### config.mk
export PLATFORM = asap7
export DESIGN_NAME = multi_pulse_stretcher
export DESIGN_NICKNAME = d
export VERILOG_FILES = /design/src/rtl/pstretch_pkg.sv /design/src/rtl/pulse_stretch_ch.sv /design/src/rtl/multi_pulse_stretcher.sv
export SDC_FILE = /design/constraint.sdc
export NUM_CORES = 1
export LEC_CHECK = 0
export ABC_CLOCK_PERIOD_IN_PS = 180
export BUFFER_PORTS_ARGS = -buffer_cell BUFx2_ASAP7_75t_R
export CAP_MARGIN = 30
export CORE_UTILIZATION = 55
export CORNER = BC
export DETAILED_ROUTE_END_ITERATION = 7
export PLACE_DENSITY = 0.79
export SYNTH_ARGS = -nofsm -noshare
export SYNTH_HDL_FRONTEND = slang
export SYNTH_SLANG_ARGS = --single-unit
### constraint.sdc
# times in ps, capacitances in fF
create_clock -name clk -period 180 [get_ports clk]
set_input_delay 36 -clock clk [delete_from_list [all_inputs] [get_ports clk]]
set_output_delay 36 -clock clk [all_outputs]
set_load 3 [all_outputs]
### src/rtl/pstretch_pkg.sv
// Shared encodings for the multi-channel pulse stretcher.
// State and mode constants used by the channel FSM and its users.
package pstretch_pkg;

  typedef enum logic [1:0] {
    ST_IDLE  = 2'd0,
    ST_HOLD  = 2'd1,
    ST_COUNT = 2'd2
  } state_t;

  localparam logic MODE_LEVEL = 1'b0;
  localparam logic MODE_COUNT = 1'b1;

endpackage

### src/rtl/pulse_stretch_ch.sv
// One stretcher channel: rising-edge detect, IDLE/HOLD/COUNT FSM, length counter, sticky ovf.
// Latency: edge sampled at posedge k drives out_pulse high from k; no backpressure, dropped edges flag ovf.
module pulse_stretch_ch
  import pstretch_pkg::*;
#(
  parameter int CNT_W = 8
) (
  input  logic             clk,
  input  logic             reset,
  input  logic             event_ip,
  input  logic             strch_ip,
  input  logic             mode,
  input  logic [CNT_W-1:0] len_cfg,
  input  logic             retrig_en,
  input  logic             clr_ovf,
  output logic             out_pulse,
  output logic             ovf
);

  state_t           state_q, state_d;
  logic [CNT_W-1:0] cnt_q, cnt_d;
  logic [CNT_W-1:0] len_eff;
  logic             event_q;
  logic             ev;
  logic             start;
  logic             ovf_set;

  assign ev      = event_ip & ~event_q;
  assign len_eff = (len_cfg == '0) ? CNT_W'(1) : len_cfg;

  always_ff @(posedge clk) begin
    if (!reset) begin
      state_q <= ST_IDLE;
      cnt_q   <= '0;
      event_q <= 1'b0;
      ovf     <= 1'b0;
    end else begin
      state_q <= state_d;
      cnt_q   <= cnt_d;
      event_q <= event_ip;
      // a drop in the same cycle as clr_ovf must stay visible
      if (ovf_set)
        ovf <= 1'b1;
      else if (clr_ovf)
        ovf <= 1'b0;
    end
  end

  always_comb begin
    state_d = state_q;
    cnt_d   = cnt_q;
    start   = 1'b0;
    ovf_set = 1'b0;
    case (state_q)
      ST_IDLE: start = ev;
      ST_HOLD: begin
        if (!strch_ip) begin
          state_d = ST_IDLE;
          start   = ev;
        end else begin
          ovf_set = ev;
        end
      end
      ST_COUNT: begin
        if (cnt_q == CNT_W'(1)) begin
          state_d = ST_IDLE;
          cnt_d   = '0;
          start   = ev;
        end else begin
          cnt_d = cnt_q - 1'b1;
          if (ev) begin
            if (retrig_en)
              cnt_d = len_eff;
            else
              ovf_set = 1'b1;
          end
        end
      end
      default: state_d = ST_IDLE;
    endcase
    // final-cycle edges restart here too, so the output never dips
    if (start) begin
      if (mode == MODE_COUNT) begin
        state_d = ST_COUNT;
        cnt_d   = len_eff;
      end else begin
        state_d = ST_HOLD;
      end
    end
  end

  always_comb begin
    out_pulse = (state_q != ST_IDLE);
  end

endmodule

### src/rtl/multi_pulse_stretcher.sv
// NCH independent pulse stretchers plus an any-channel-active flag.
// Latency: one registered stage per channel; no backpressure, dropped edges flag per-channel ovf.
module multi_pulse_stretcher
  import pstretch_pkg::*;
#(
  parameter int NCH   = 4,
  parameter int CNT_W = 8
) (
  input  logic             clk,
  input  logic             reset,
  input  logic [NCH-1:0]   event_ip,
  input  logic [NCH-1:0]   strch_ip,
  input  logic [NCH-1:0]   mode,
  input  logic [CNT_W-1:0] len_cfg,
  input  logic             retrig_en,
  input  logic             clr_ovf,
  output logic [NCH-1:0]   out_pulse,
  output logic             out_any,
  output logic [NCH-1:0]   ovf
);

  for (genvar i = 0; i < NCH; i++) begin : g_ch
    pulse_stretch_ch #(
      .CNT_W (CNT_W)
    ) u_ch (
      .clk       (clk),
      .reset     (reset),
      .event_ip  (event_ip[i]),
      .strch_ip  (strch_ip[i]),
      .mode      (mode[i]),
      .len_cfg   (len_cfg),
      .retrig_en (retrig_en),
      .clr_ovf   (clr_ovf),
      .out_pulse (out_pulse[i]),
      .ovf       (ovf[i])
    );
  end

  assign out_any = |out_pulse;

endmodule

Word-level counts from Yosys, hierarchy flattened
Cells that the tools add are included.
{"block": "word_totals", "regBits": 48, "input_bits": 24, "out_inout_bits": 9}
{"block": "classes", "add_sub_neg": 4, "eq_ne": 24, "muxes": 79, "bitwise": 8, "n_reduce_logical": 18}
{"cell": "$mux W8", "n": 25}
{"cell": "$eq A8 B1 Y1 const B", "n": 4}
{"cell": "$mux W2", "n": 16}
{"cell": "$sub A8 B1 Y8 const B", "n": 4}
{"cell": "$mux W1", "n": 26}
{"cell": "$pmux W2 S3", "n": 4}
{"cell": "$reduce_bool A2 Y1", "n": 8}
{"cell": "$ne A3 B1 Y1 const B", "n": 4}
{"cell": "$ne A3 B2 Y1 const B", "n": 4}
{"cell": "$pmux W1 S3", "n": 4}
{"cell": "$reduce_and A3 Y1", "n": 4}
{"cell": "$eq A2 B1 Y1 const B", "n": 4}
{"cell": "$eq A2 B2 Y1 const B", "n": 4}
{"cell": "$logic_not A2 Y1", "n": 4}
{"cell": "$logic_not A8 Y1", "n": 1}
{"cell": "$ne A2 B1 Y1 const B", "n": 4}
{"cell": "$pmux W1 S2", "n": 4}
{"cell": "$and A1 B1 Y1", "n": 4}
{"cell": "$not A1 Y1", "n": 4}
{"cell": "$reduce_or A4 Y1", "n": 1}

Logic depth before layout (Yosys ltp)
Gate-level depths: netlist of run 1.
{"block": "logic_depth", "ltp_word": 8, "depth_mapped": 7, "depth_no_buf": 5}

Cells and area by module
A second synthesis of run 1 with hierarchy kept.
{"block": "unflattened", "cells_unflattened": 411, "hier_area_um2": 50.111}
{"mod": "pulse_stretch_ch (g_ch[0].u_ch ...)", "n_inst": 3, "cells_per_inst": 100, "area_per_inst_um2": 12.247}
{"mod": "pulse_stretch_ch (g_ch[3].u_ch)", "n_inst": 1, "cells_per_inst": 110, "area_per_inst_um2": 13.268}
{"mod": "multi_pulse_stretcher", "n_inst": 1, "cells_per_inst": 1, "area_per_inst_um2": 0.102}

Worst setup path before layout of run 1
Ideal clock, no wire load.
{"block": "synth_path", "path_type": "register -> register", "from": "register g_ch[0].u_ch.cnt_q[3]", "to": "register g_ch[0].u_ch.cnt_q[0]", "setup_time_ps": 15.4, "t_arrival_ps": 182.6, "t_required_ps": 164.6, "path_slack_ps": -17.9, "stages_incl_launch_ff": 7, "path_buffers": 1, "period_less_slack_ps": 197.9, "path_cell_list": "DFFHQNx1 > AND4x1 > AND5x2 > OR2x6 > OA21x2 > BUFx6f > AO33x2"}
{"block": "synth_between", "elab_chain_cells": 5, "word_cells_on_any_way": 7, "classes_between": "1 x eq/ne; 6 x mux"}
{"element": "from (decl)", "line_no": "pulse_stretch_ch.sv:21", "source": "logic [CNT_W-1:0] cnt_q, cnt_d;"}
{"element": "from (signal assigned)", "line_no": "pulse_stretch_ch.sv:39", "source": "cnt_q <= cnt_d;"}
{"element": "$eq A8 B1 Y1 (*)", "line_no": "pulse_stretch_ch.sv:65", "source": "if (cnt_q == CNT_W'(1)) begin"}
{"element": "$mux W8", "line_no": "pulse_stretch_ch.sv:65"}
{"element": "$mux W8", "line_no": "pulse_stretch_ch.sv:54", "source": "case (state_q)"}
{"element": "$mux W8", "line_no": "pulse_stretch_ch.sv:83", "source": "if (mode == MODE_COUNT) begin"}
{"element": "$mux W8 (*)", "line_no": "pulse_stretch_ch.sv:82", "source": "if (start) begin"}
Every way passes the cells marked *; elsewhere a longest branch is shown, timed or not.
A chain may end at the register's enable or synchronous reset.

Worst setup path after layout of run 1
{"block": "layout_path", "from": "register g_ch[0].u_ch.state_q[0]", "to": "output port out_any"}
{"block": "layout_between", "elab_chain_cells": 2}
{"element": "from (decl)", "line_no": "pulse_stretch_ch.sv:20", "source": "state_t state_q, state_d;"}
{"element": "from (signal assigned)", "line_no": "pulse_stretch_ch.sv:38", "source": "state_q <= state_d;"}
{"element": "$reduce_bool A2 Y1", "line_no": "pulse_stretch_ch.sv:93", "source": "out_pulse = (state_q != ST_IDLE);"}
{"element": "$reduce_or A4 Y1", "line_no": "multi_pulse_stretcher.sv:39", "source": "assign out_any = |out_pulse;"}
{"element": "to (decl)", "line_no": "multi_pulse_stretcher.sv:18", "source": "output logic out_any,"}
Every way passes these cells.

==> impl_metrics.tcl, run 1 <==
set metrics [dict create \
    outcome "finished with violations" \
    violations "setup timing" \
    ir_drop_v 0.007283 \
    route.m4.wl_um 106 \
    stdcell_count 581 \
    grt_pass1_wl_um 1824 \
    clock_path_buffers 2 \
    postLayoutCoreUtil_pct 69.04 \
    diodes 0 \
    drt-m2-wl_um 403 \
    setup_viol 16 \
    syn_avg_cell_area_um2 0.1219 \
    initial_utilization_pct 56.40 \
    criticalPathCategory "reg2out" \
    detail_route.wl_per_cell_um 1.955 \
    powerDensity_mw_per_mm2 24160 \
    ys_ff_latch 48 \
    grt-ovfl-total 0 \
    synth-simple-area-share_pct 28.79 \
    root_buffer "BUFx2" \
    use_m2_pct 22.38 \
    fp.dieH_um 11.62 \
    wirelength_um 1136 \
    timing.max_cap.violations 0 \
    synthDistinctLibCells 37 \
    track_usage_pct 10.33 \
    grt_max_degree 45 \
    cp_data_arrival_time_ps 170 \
    period_minus_slack_ps 206.3 \
    ys_seq_area_share_pct 27.48 \
    synth_comb_area_leader "compound AO/OA/AOI/OAI gates" \
    p_total_uw 1507 \
    top_usage_layer "M3" \
    hpwl_um 886.8 \
    clock-sinks 48 \
    core_area_um2 90.32 \
    finalCritPeriodShare_pct 114.6 \
    crit_top_cell "BUFx3" \
    ioPinCount 33 \
    yosys_warnings 1 \
    hp-class "in2reg" \
    hold_viol 0 \
    die_area_um2 135.1 \
    cts_hold_buf 0 \
    dr.pass1.iters 4 \
    layout_commonest_cell "BUFx3" \
    use_m4_pct 2.040 \
    vias_per_cell 7.315 \
    area_growth_pct 22.41 \
    io_buffers 32 \
    crit_buf_inv 3 \
    nFillCells 464 \
    fp.dieW_um 11.62 \
    max_freq_ghz 4.847 \
    drcViolationCount 0 \
    final_cell_mix "BUFx3, INVx1, OA21x2, DFFHQNx1, BUFx2" \
    cp-end-kind "output port" \
    worst_path_max_delay_cell "DFFHQNx1" \
    slew_violations 0 \
    path_delay_family "flip-flops" \
    power_leakage_uw 0.04531 \
    syn-cell-area_um2 50.94 \
    synthXorXnorAreaFrac_pct 5.982 \
    clk_pin_slew_worst_paths_ps 34 \
    tightest_slew_ps 49.85 \
    synth-adder-area-share_pct 0 \
    cts_htree_levels 2 \
    cp_slowest_stage_delay_ps 44 \
    place.gp.congestion 0.5606 \
    synth_compound_area_share_pct 28.94 \
    slew_headroom_pct 84.42 \
    clock_skew_ps 5.954 \
    syn-num-nets 442 \
    placed_cell_area_um2 59.81 \
    cts_buffers 5 \
    finish.instance_area_um2 62.36 \
    cts_tree "done" \
    grt_pass1_vias 3980 \
    worstPathCellList "BUFx3 -> NAND2x2 -> NOR2x1 -> AND5x1 -> INVx1 -> BUFx3" \
    first_iter_violations 95 \
    route.m3.wl_um 589 \
    place_ws_ps -14.36 \
    cp.required_ps 144 \
    drtAntennaViolNets 0 \
    setup_slack_ps -26.30 \
    syn_inst 418 \
    vias 4250 \
    m3_usage_pct 22.76 \
    startpoint_type "register" \
    rows 35 \
    post-place-cells 561 \
    worstPathMaxFanout 2 \
    rsz0062_at_grt "yes" \
    fin_nets 534 \
    drive_gt1_share_pct 51.47 \
    clock_latency_ps 45 \
]
-- synthesized netlist by cell type (all sizes together) --
cell | count | area, um^2
AO32 | 23 | 2.726
AND2 | 23 | 2.012
NAND2 | 25 | 2.187
OR2 | 10 | 0.9623
OA21 | 46 | 4.695
NOR2 | 14 | 1.283
AND3 | 23 | 2.012
XOR2 | 4 | 0.6415
OA211 | 11 | 1.283
NAND3 | 3 | 0.4811
BUF | 28 | 2.289
DFFHQN | 48 | 14.00
AND5 | 9 | 1.575
AND4 | 18 | 1.866
OA22 | 1 | 0.1458
OR3 | 3 | 0.2624
NOR3 | 8 | 1.283
OR4 | 5 | 0.5103
AOI21 | 5 | 0.5832
AO221 | 3 | 0.4374
AO22 | 1 | 0.1312
INV | 50 | 2.202
XNOR2 | 15 | 2.406
AO33 | 2 | 0.2916
OAI21 | 8 | 0.9331
OR5 | 2 | 0.2333
OA31 | 5 | 1.094
AO21 | 21 | 1.837
OAI22 | 4 | 0.5832
-- path summary, 6_finish.rpt --
| check | cells after the start | slack (ps) | end | startpoint |
|---|---|---|---|---|
| min | 2 | 6 | g_ch[2].u_ch.event_q$_SDFF_PN0_ | event_ip[2] |
| max | 6 | -26 | out_any | g_ch[0].u_ch.state_q[0]$_SDFFE_PN0P_ |
| max reg2reg | 6 | -10 | g_ch[0].u_ch.cnt_q[0]$_SDFF_PN0_ | g_ch[0].u_ch.state_q[0]$_SDFFE_PN0P_ |
| min reg2reg | 2 | 53 | g_ch[0].u_ch.ovf$_SDFFE_PN0P_ | g_ch[0].u_ch.ovf$_SDFFE_PN0P_ |
-- cell families (layout without fill, tap and decap cells) --
| kind of cell | after synthesis | after routing |
|---|---|---|
| flops | 48 | 48 |
| simple gates | 143 | 143 |
| xor+xnor | 19 | 19 |
| buf+inv | 78 | 171 |
| compound gates | 130 | 130 |
-- final cells by class --
cell class | instances | area, um^2 | share of cell area, %
clock buffer | 7 | 1.035 | 1.660
clock inverter | 1 | 0.07290 | 0.1169
inverter | 50 | 2.202 | 3.531
multi-input combinational | 292 | 33.11 | 53.10
sequential | 48 | 14.08 | 22.59
tap | 70 | 2.041 | 3.273
timing repair buffer | 113 | 9.812 | 15.74
-- report_power, final --
part / switching [uW] / internal [uW]
registers: 38.3 / 469
logic: 303 / 397
clock network: 146 / 154
-- layer usage --
layer,vias up,part of all wire (%)
M5,0,3.3
M4,37,9.3
M2,2270,35
M7,-,0
M6,0,0
M1,1682,-
M3,261,52
-- sequential cells by signal, summed over array words and instances, names as in the netlist --
signal,flops
g_ch.u_ch.cnt_q,32
g_ch.u_ch.event_q,4
g_ch.u_ch.ovf,4
g_ch.u_ch.state_q,8
-- through the flow --
step | setup TNS [ps] | hold slack (ps)
final | -82.86 | 5.750
after global routing | -144.7 | 3.944
after CTS | -51.97 | 5.528
after detailed placement | -160.8 | 50.76
after global placement | -119.8 | 50.22
after floorplan | -91.73 | 38.15
-- what timing repair did --
item,in CTS,in global routing
pin swaps,12,17
setup buffers,10,2
cloned,0,0
resized for setup,5,7
setup endpoints to repair,27,28
No activity file was read; power rests on OpenSTA's default activity.
==> run 2: changes to the inputs <==
--- a/config.mk
+++ b/config.mk
@@ -5,13 +5,15 @@
 export SDC_FILE = /design/constraint.sdc
 export NUM_CORES = 1
 export LEC_CHECK = 0
-export ABC_CLOCK_PERIOD_IN_PS = 180
+export ABC_CLOCK_PERIOD_IN_PS = 215
 export BUFFER_PORTS_ARGS = -buffer_cell BUFx2_ASAP7_75t_R
 export CAP_MARGIN = 30
-export CORE_UTILIZATION = 55
+export CELL_PAD_IN_SITES_DETAIL_PLACEMENT = 0
+export CELL_PAD_IN_SITES_GLOBAL_PLACEMENT = 1
+export CORE_UTILIZATION = 48
 export CORNER = BC
 export DETAILED_ROUTE_END_ITERATION = 7
-export PLACE_DENSITY = 0.79
+export PLACE_DENSITY_LB_ADDON = 0.1
 export SYNTH_ARGS = -nofsm -noshare
 export SYNTH_HDL_FRONTEND = slang
 export SYNTH_SLANG_ARGS = --single-unit
==> constraint.sdc (replaced) <==
# times in ps, capacitances in fF
create_clock -name clk -period 215 [get_ports clk]
set_input_delay 43 -clock clk [delete_from_list [all_inputs] [get_ports clk]]
set_output_delay 43 -clock clk [all_outputs]
set_load 3 [all_outputs]
==> run 2 against run 1 <==
Net effect: largest power group unchanged; sequential power down 14%; largest cell class unchanged; clock skew down 1.9 ps; critical path depth down 1; first-iteration DRC count up 20%; worst hold slack better by 11 ps; via count down 7.2%; highest routed layer unchanged; the run now ends clean; count of clock-buffer cells in the layout unchanged; critical path type unchanged.
==> impl_metrics.tcl, run 2 (synthesis results as in run 1) <==
set metrics [dict create \
    grt-ovfl-total 0 \
    max_freq_ghz 4.835 \
    period_minus_slack_ps 206.8 \
    cp_slowest_stage_delay_ps 52 \
    die_area_um2 151.3 \
    cts_buffers 5 \
    grt_max_degree 45 \
    io_buffers 32 \
    crit_end "out_any" \
    top_register "g_ch.u_ch.cnt_q" \
    vias 3943 \
    seqPwrFrac_pct 39.1 \
    final_cell_mix "INVx1, OA21x2, DFFHQNx1, BUFx2, BUFx3" \
    ir_drop_v 0.007089 \
    reg2reg_from "g_ch[0].u_ch.cnt_q[4]$_SDFF_PN0_" \
    crit_start "g_ch[0].u_ch.state_q[0]$_SDFFE_PN0P_" \
    core_area_um2 102.5 \
    clock_path_buffers 2 \
    reg2reg_slack_ps 20 \
    rows 37 \
    clock_skew_ps 4.061 \
    p_clk_share_pct 16.0 \
    outcome "finished, final reports clean" \
    sw_frac_of_total_pct 33.75 \
    post-place-cells 519 \
    root_buffer "BUFx2" \
    whs_ps 16.32 \
    fin_nets 480 \
    place_ws_ps 10.88 \
    clock-sinks 48 \
    cts_tree "done" \
    drcViolationCount 0 \
    drive_gt1_share_pct 43.42 \
    cp_data_arrival_time_ps 164 \
    cp-end-kind "output port" \
    r2r-end "g_ch[0].u_ch.cnt_q[0]$_SDFF_PN0_" \
    diodes 0 \
    p_sw_uw 375.2 \
    largest_reg_flops 32 \
    tightest_slew_ps 51.03 \
    criticalPathCategory "reg2out" \
    place.gp.congestion 0.5282 \
    drtAntennaViolNets 0 \
    comb_power_share_pct 44.9 \
    fp.dieW_um 12.30 \
    ff2ff_path_depth 5 \
    finalCritPeriodShare_pct 96.20 \
    fin_setup_tns_ps 0 \
    area_growth_pct 10.73 \
    p_total_uw 1111 \
    worst_path_max_delay_cell "DFFHQNx1" \
    hp-class "in2reg" \
    dr.pass1.iters 3 \
    timing.max_cap.violations 0 \
    p_int_uw 736.3 \
    first_iter_violations 114 \
    rsz0062_at_grt "no" \
    layout_commonest_cell "INVx1" \
    hold_viol 0 \
    stdcell_count 530 \
    worstPathCellList "NAND2x2 -> NOR2x1 -> AND5x1 -> INVx1 -> BUFx3" \
    clk_pin_slew_worst_paths_ps 29 \
    cts_hold_buf 0 \
    grt_pass1_vias 3560 \
    worstPathMaxFanout 3 \
    clock_latency_ps 42 \
    vias_per_cell 7.440 \
    nFillCells 591 \
    power_leakage_uw 0.03837 \
    wirelength_um 1052 \
    track_usage_pct 8.744 \
    startpoint_type "register" \
    ioPinCount 33 \
    detail_route.wl_per_cell_um 1.985 \
    cts_htree_levels 2 \
    setup_viol 0 \
    grt_pass1_wl_um 1697 \
    setup_slack_ps 8.169 \
    reg_top3 "g_ch.u_ch.cnt_q x32, g_ch.u_ch.state_q x8" \
    fp.dieH_um 12.30 \
    slew_violations 0 \
    slew_headroom_pct 84.05 \
    powerDensity_mw_per_mm2 19700 \
    cp.required_ps 172 \
    hpwl_um 790.4 \
    hold-path-cell-count 2 \
    initial_utilization_pct 49.70 \
]
==> run 2: power groups by stage <==
stage	Clock (uW)	Sequential, uW	Combinational, uW
2_1_floorplan	0	443	430
3_3_place_gp	0	447	492
3_5_place_dp	0	447	492
4_1_cts	182	435	498
5_1_grt	189	438	521
6_report	178	435	499
==> run 2: critical path, delay by kind of cell (launching register included) <==
kind,cells,cell delay [ps]
flops,1,52
simple gates,3,48
buf+inv,2,21
==> run 2: worst min path at each step <==
| stage | end | slack (ps) | start |
|---|---|---|---|
| after floorplan | g_ch[3].u_ch.event_q$_SDFF_PN0_ | 45 | event_ip[3] |
| after global placement | g_ch[2].u_ch.cnt_q[5]$_SDFF_PN0_ | 49 | g_ch[2].u_ch.cnt_q[5]$_SDFF_PN0_ |
| after detailed placement | g_ch[2].u_ch.cnt_q[5]$_SDFF_PN0_ | 49 | g_ch[2].u_ch.cnt_q[5]$_SDFF_PN0_ |
| after CTS | g_ch[0].u_ch.event_q$_SDFF_PN0_ | 15 | event_ip[0] |
| after global routing | g_ch[0].u_ch.event_q$_SDFF_PN0_ | 14 | event_ip[0] |
| final | g_ch[0].u_ch.event_q$_SDFF_PN0_ | 16 | event_ip[0] |
==> run 2: area by class of cell <==
class / instances / area (um^2) / share of cell area [%]
Timing Repair Buffer: 59 / 4.768 / 8.452
Sequential cell: 48 / 14.04 / 24.89
Multi-Input combinational cell: 292 / 32.57 / 57.74
Tap cell: 74 / 2.158 / 3.825
Inverter: 50 / 2.202 / 3.903
Clock buffer: 7 / 0.6707 / 1.189
==> run 2: metrics by stage <==
stage | instance area (um^2) | util (%)
floorplan | 50.94 | -
global placement | 55.21 | 53.87
detailed placement | 55.21 | 53.87
CTS | 56.24 | 54.86
global route | 56.41 | 55.04
finish | 56.41 | 55.04
==> run 2: metal layers <==
layer | global-route usage, % | wire length (um) | vias up
M6 | 0 | 0 | 0
M3 | 17.89 | 521 | 211
M5 | 1.897 | 24 | 0
M7 | 0 | 0 | -
M1 | - | - | 1576
M4 | 1.941 | 78 | 29
M2 | 20.56 | 427 | 2127
==> run 2: repair_timing <==
action                                 4_1_cts  5_1_grt
endpoints found under the hold margin        0        0
resized for setup                            6        0
setup endpoints to repair                    1        1
pin swaps                                    2        0
setup buffers                                2        3
==> run 3: changes to the inputs <==
--- a/config.mk
+++ b/config.mk
@@ -14,6 +14,7 @@
 export CORNER = BC
 export DETAILED_ROUTE_END_ITERATION = 7
 export PLACE_DENSITY_LB_ADDON = 0.1
+export REMOVE_ABC_BUFFERS = 1
 export SYNTH_ARGS = -nofsm -noshare
 export SYNTH_HDL_FRONTEND = slang
 export SYNTH_SLANG_ARGS = --single-unit
==> run 3 against run 2 <==
Net effect: fmax is 1.0% lower; sequential power about the same; core utilization about the same; clock power rose by 6%; count of clock-buffer cells in the layout stayed put; die area did not move; global-route usage up 0.28 points; final cell count grew 0.19%.
==> impl_metrics.tcl, run 3 (synthesis results as in run 1) <==
set metrics [dict create \
    grt_pass1_vias 3526 \
    place.gp.congestion 0.5443 \
    dr.pass1.iters 4 \
    hp-start "event_ip[0]" \
    clock-sinks 48 \
    cp_slowest_stage_delay_ps 47 \
    r2r-end "g_ch[0].u_ch.cnt_q[0]$_SDFF_PN0_" \
    worstPathMaxFanout 8 \
    vias_per_cell 7.305 \
    slew_violations 0 \
    grt-ovfl-total 0 \
    reg_top3 "g_ch.u_ch.cnt_q x32, g_ch.u_ch.state_q x8" \
    top_register "g_ch.u_ch.cnt_q" \
    detail_route.wl_per_cell_um 2.051 \
    power_leakage_uw 0.03847 \
    postLayoutCoreUtil_pct 55.05 \
    worstPathCellList "BUFx3 -> AND5x1 -> INVx1 -> BUFx3" \
    hold_viol 0 \
    final_cell_mix "INVx1, OA21x2, DFFHQNx1, BUFx2, BUFx3" \
    ir_drop_v 0.005914 \
    worst_path_max_delay_cell "DFFHQNx1" \
    die_area_um2 151.3 \
    reg2reg_slack_ps 18 \
    first_iter_violations 81 \
    rsz0062_at_grt "no" \
    io_buffers 32 \
    criticalPathCategory "reg2out" \
    ff2ff_path_depth 6 \
    cts_buffers 5 \
    cts_hold_buf 0 \
    ioPinCount 33 \
    drtAntennaViolNets 0 \
    cp_data_arrival_time_ps 166 \
    hpwl_um 808.6 \
    area_growth_pct 10.76 \
    cp-end-kind "output port" \
    setup_viol 0 \
    timing.max_cap.violations 0 \
    clock_skew_ps 4.367 \
    clk_pin_slew_worst_paths_ps 34 \
    diodes 0 \
    grt_pass1_wl_um 1739 \
    startpoint_type "register" \
    cts_htree_levels 2 \
    reg2reg_from "g_ch[0].u_ch.state_q[0]$_SDFFE_PN0P_" \
    slew_headroom_pct 81.08 \
    fin_setup_tns_ps 0 \
    cts_tree "done" \
    p_total_uw 1124 \
    fin_nets 480 \
    hp-class "in2reg" \
    fp.dieW_um 12.30 \
    largest_reg_flops 32 \
    root_buffer "BUFx2" \
    fp.dieH_um 12.30 \
    grt_max_degree 45 \
    core_area_um2 102.5 \
    tightest_slew_ps 60.53 \
    rows 37 \
    wirelength_um 1089 \
    max_freq_ghz 4.785 \
    use_m2_pct 21.03 \
    crit_top_cell "BUFx3" \
    drcViolationCount 0 \
    finalCritPeriodShare_pct 97.20 \
    m3_usage_pct 18.56 \
    period_minus_slack_ps 209.0 \
    outcome "finished, final reports clean" \
    layout_commonest_cell "INVx1" \
    top_usage_layer "M2" \
    use_m4_pct 2.180 \
    hold-path-cell-count 2 \
    cp.required_ps 172 \
    vias 3879 \
    hold-path-endpoint "g_ch[0].u_ch.event_q$_SDFF_PN0_" \
    track_usage_pct 9.024 \
    clock_latency_ps 44 \
    clock_path_buffers 2 \
    initial_utilization_pct 49.70 \
    drive_gt1_share_pct 43.33 \
    powerDensity_mw_per_mm2 19910 \
]
-- run 3: changes by cell type in the layout (fill, tap and decap cells not counted) --
cell	before	now
INVx3	0	1
NAND2x1	23	24
NAND2x2	2	1
-- run 3: layer usage --
| metal | part of all wire (%) | routed length [um] |
|---|---|---|
| M7 | 0 | 0 |
| M6 | 0 | 0 |
| M3 | 50 | 543 |
| M2 | 41 | 448 |
| M4 | 7.1 | 77 |
| M5 | 1.8 | 20 |
-- run 3: metrics by stage --
| step | cells | hold WS, ps | cell area, um^2 | setup WS [ps] |
|---|---|---|---|---|
| 6_report | 531 | 13.51 | 56.42 | 6.024 |
| 5_1_grt | 531 | 9.911 | 56.42 | 1.100 |
| 4_1_cts | 530 | 12.85 | 56.28 | 0.4556 |
| 3_5_place_dp | 518 | 50.19 | 55.13 | 11.44 |
| 3_3_place_gp | 518 | 49.88 | 55.13 | 11.92 |
| 2_1_floorplan | 390 | 42.46 | 48.65 | 15.31 |
-- run 3: report_power, final --
| group | switching [uW] | leakage [uW] | total [uW] | internal [uW] |
|---|---|---|---|---|
| registers | 41.5 | 0.00794 | 433 | 391 |
| clock network | 116 | 0.000538 | 188 | 72.1 |
| logic | 226 | 0.0300 | 503 | 277 |
| total | 383 | 0.0385 | 1120 | 740 |
-- run 3: worst max-delay path by stage --
stage	slack, ps	endpoint	startpoint
after floorplan	15	g_ch[0].u_ch.cnt_q[0]$_SDFF_PN0_	g_ch[0].u_ch.state_q[0]$_SDFFE_PN0P_
after global placement	12	g_ch[0].u_ch.cnt_q[0]$_SDFF_PN0_	event_ip[0]
after detailed placement	11	g_ch[0].u_ch.cnt_q[0]$_SDFF_PN0_	event_ip[0]
after CTS	0.5	out_any	g_ch[0].u_ch.state_q[0]$_SDFFE_PN0P_
after global routing	1	out_any	g_ch[0].u_ch.state_q[1]$_SDFFE_PN0P_
final	6	out_any	g_ch[3].u_ch.state_q[0]$_SDFFE_PN0P_
-- run 3: repair_timing --
item	CTS	global route
setup buffers	4	2
resized for setup	4	1
pin swaps	0	2
setup endpoints to repair	1	1
-- run 3: layout make-up --
type                    instances  area, um^2
flip-flops and latches         48       14.04
clock buffers                   7      0.6707
multi-input cells             292       32.51
fillers                       565       46.07
clock inverters                 1     0.07290
repair buffers                 59       4.768
well taps                      74       2.158
inverters                      50       2.202
-- run 3: worst max-delay path: cells and delay by family (launching register included) --
family	cells	cell delay, ps
buf+inv	3	44
flops	1	47
simple gates	1	31
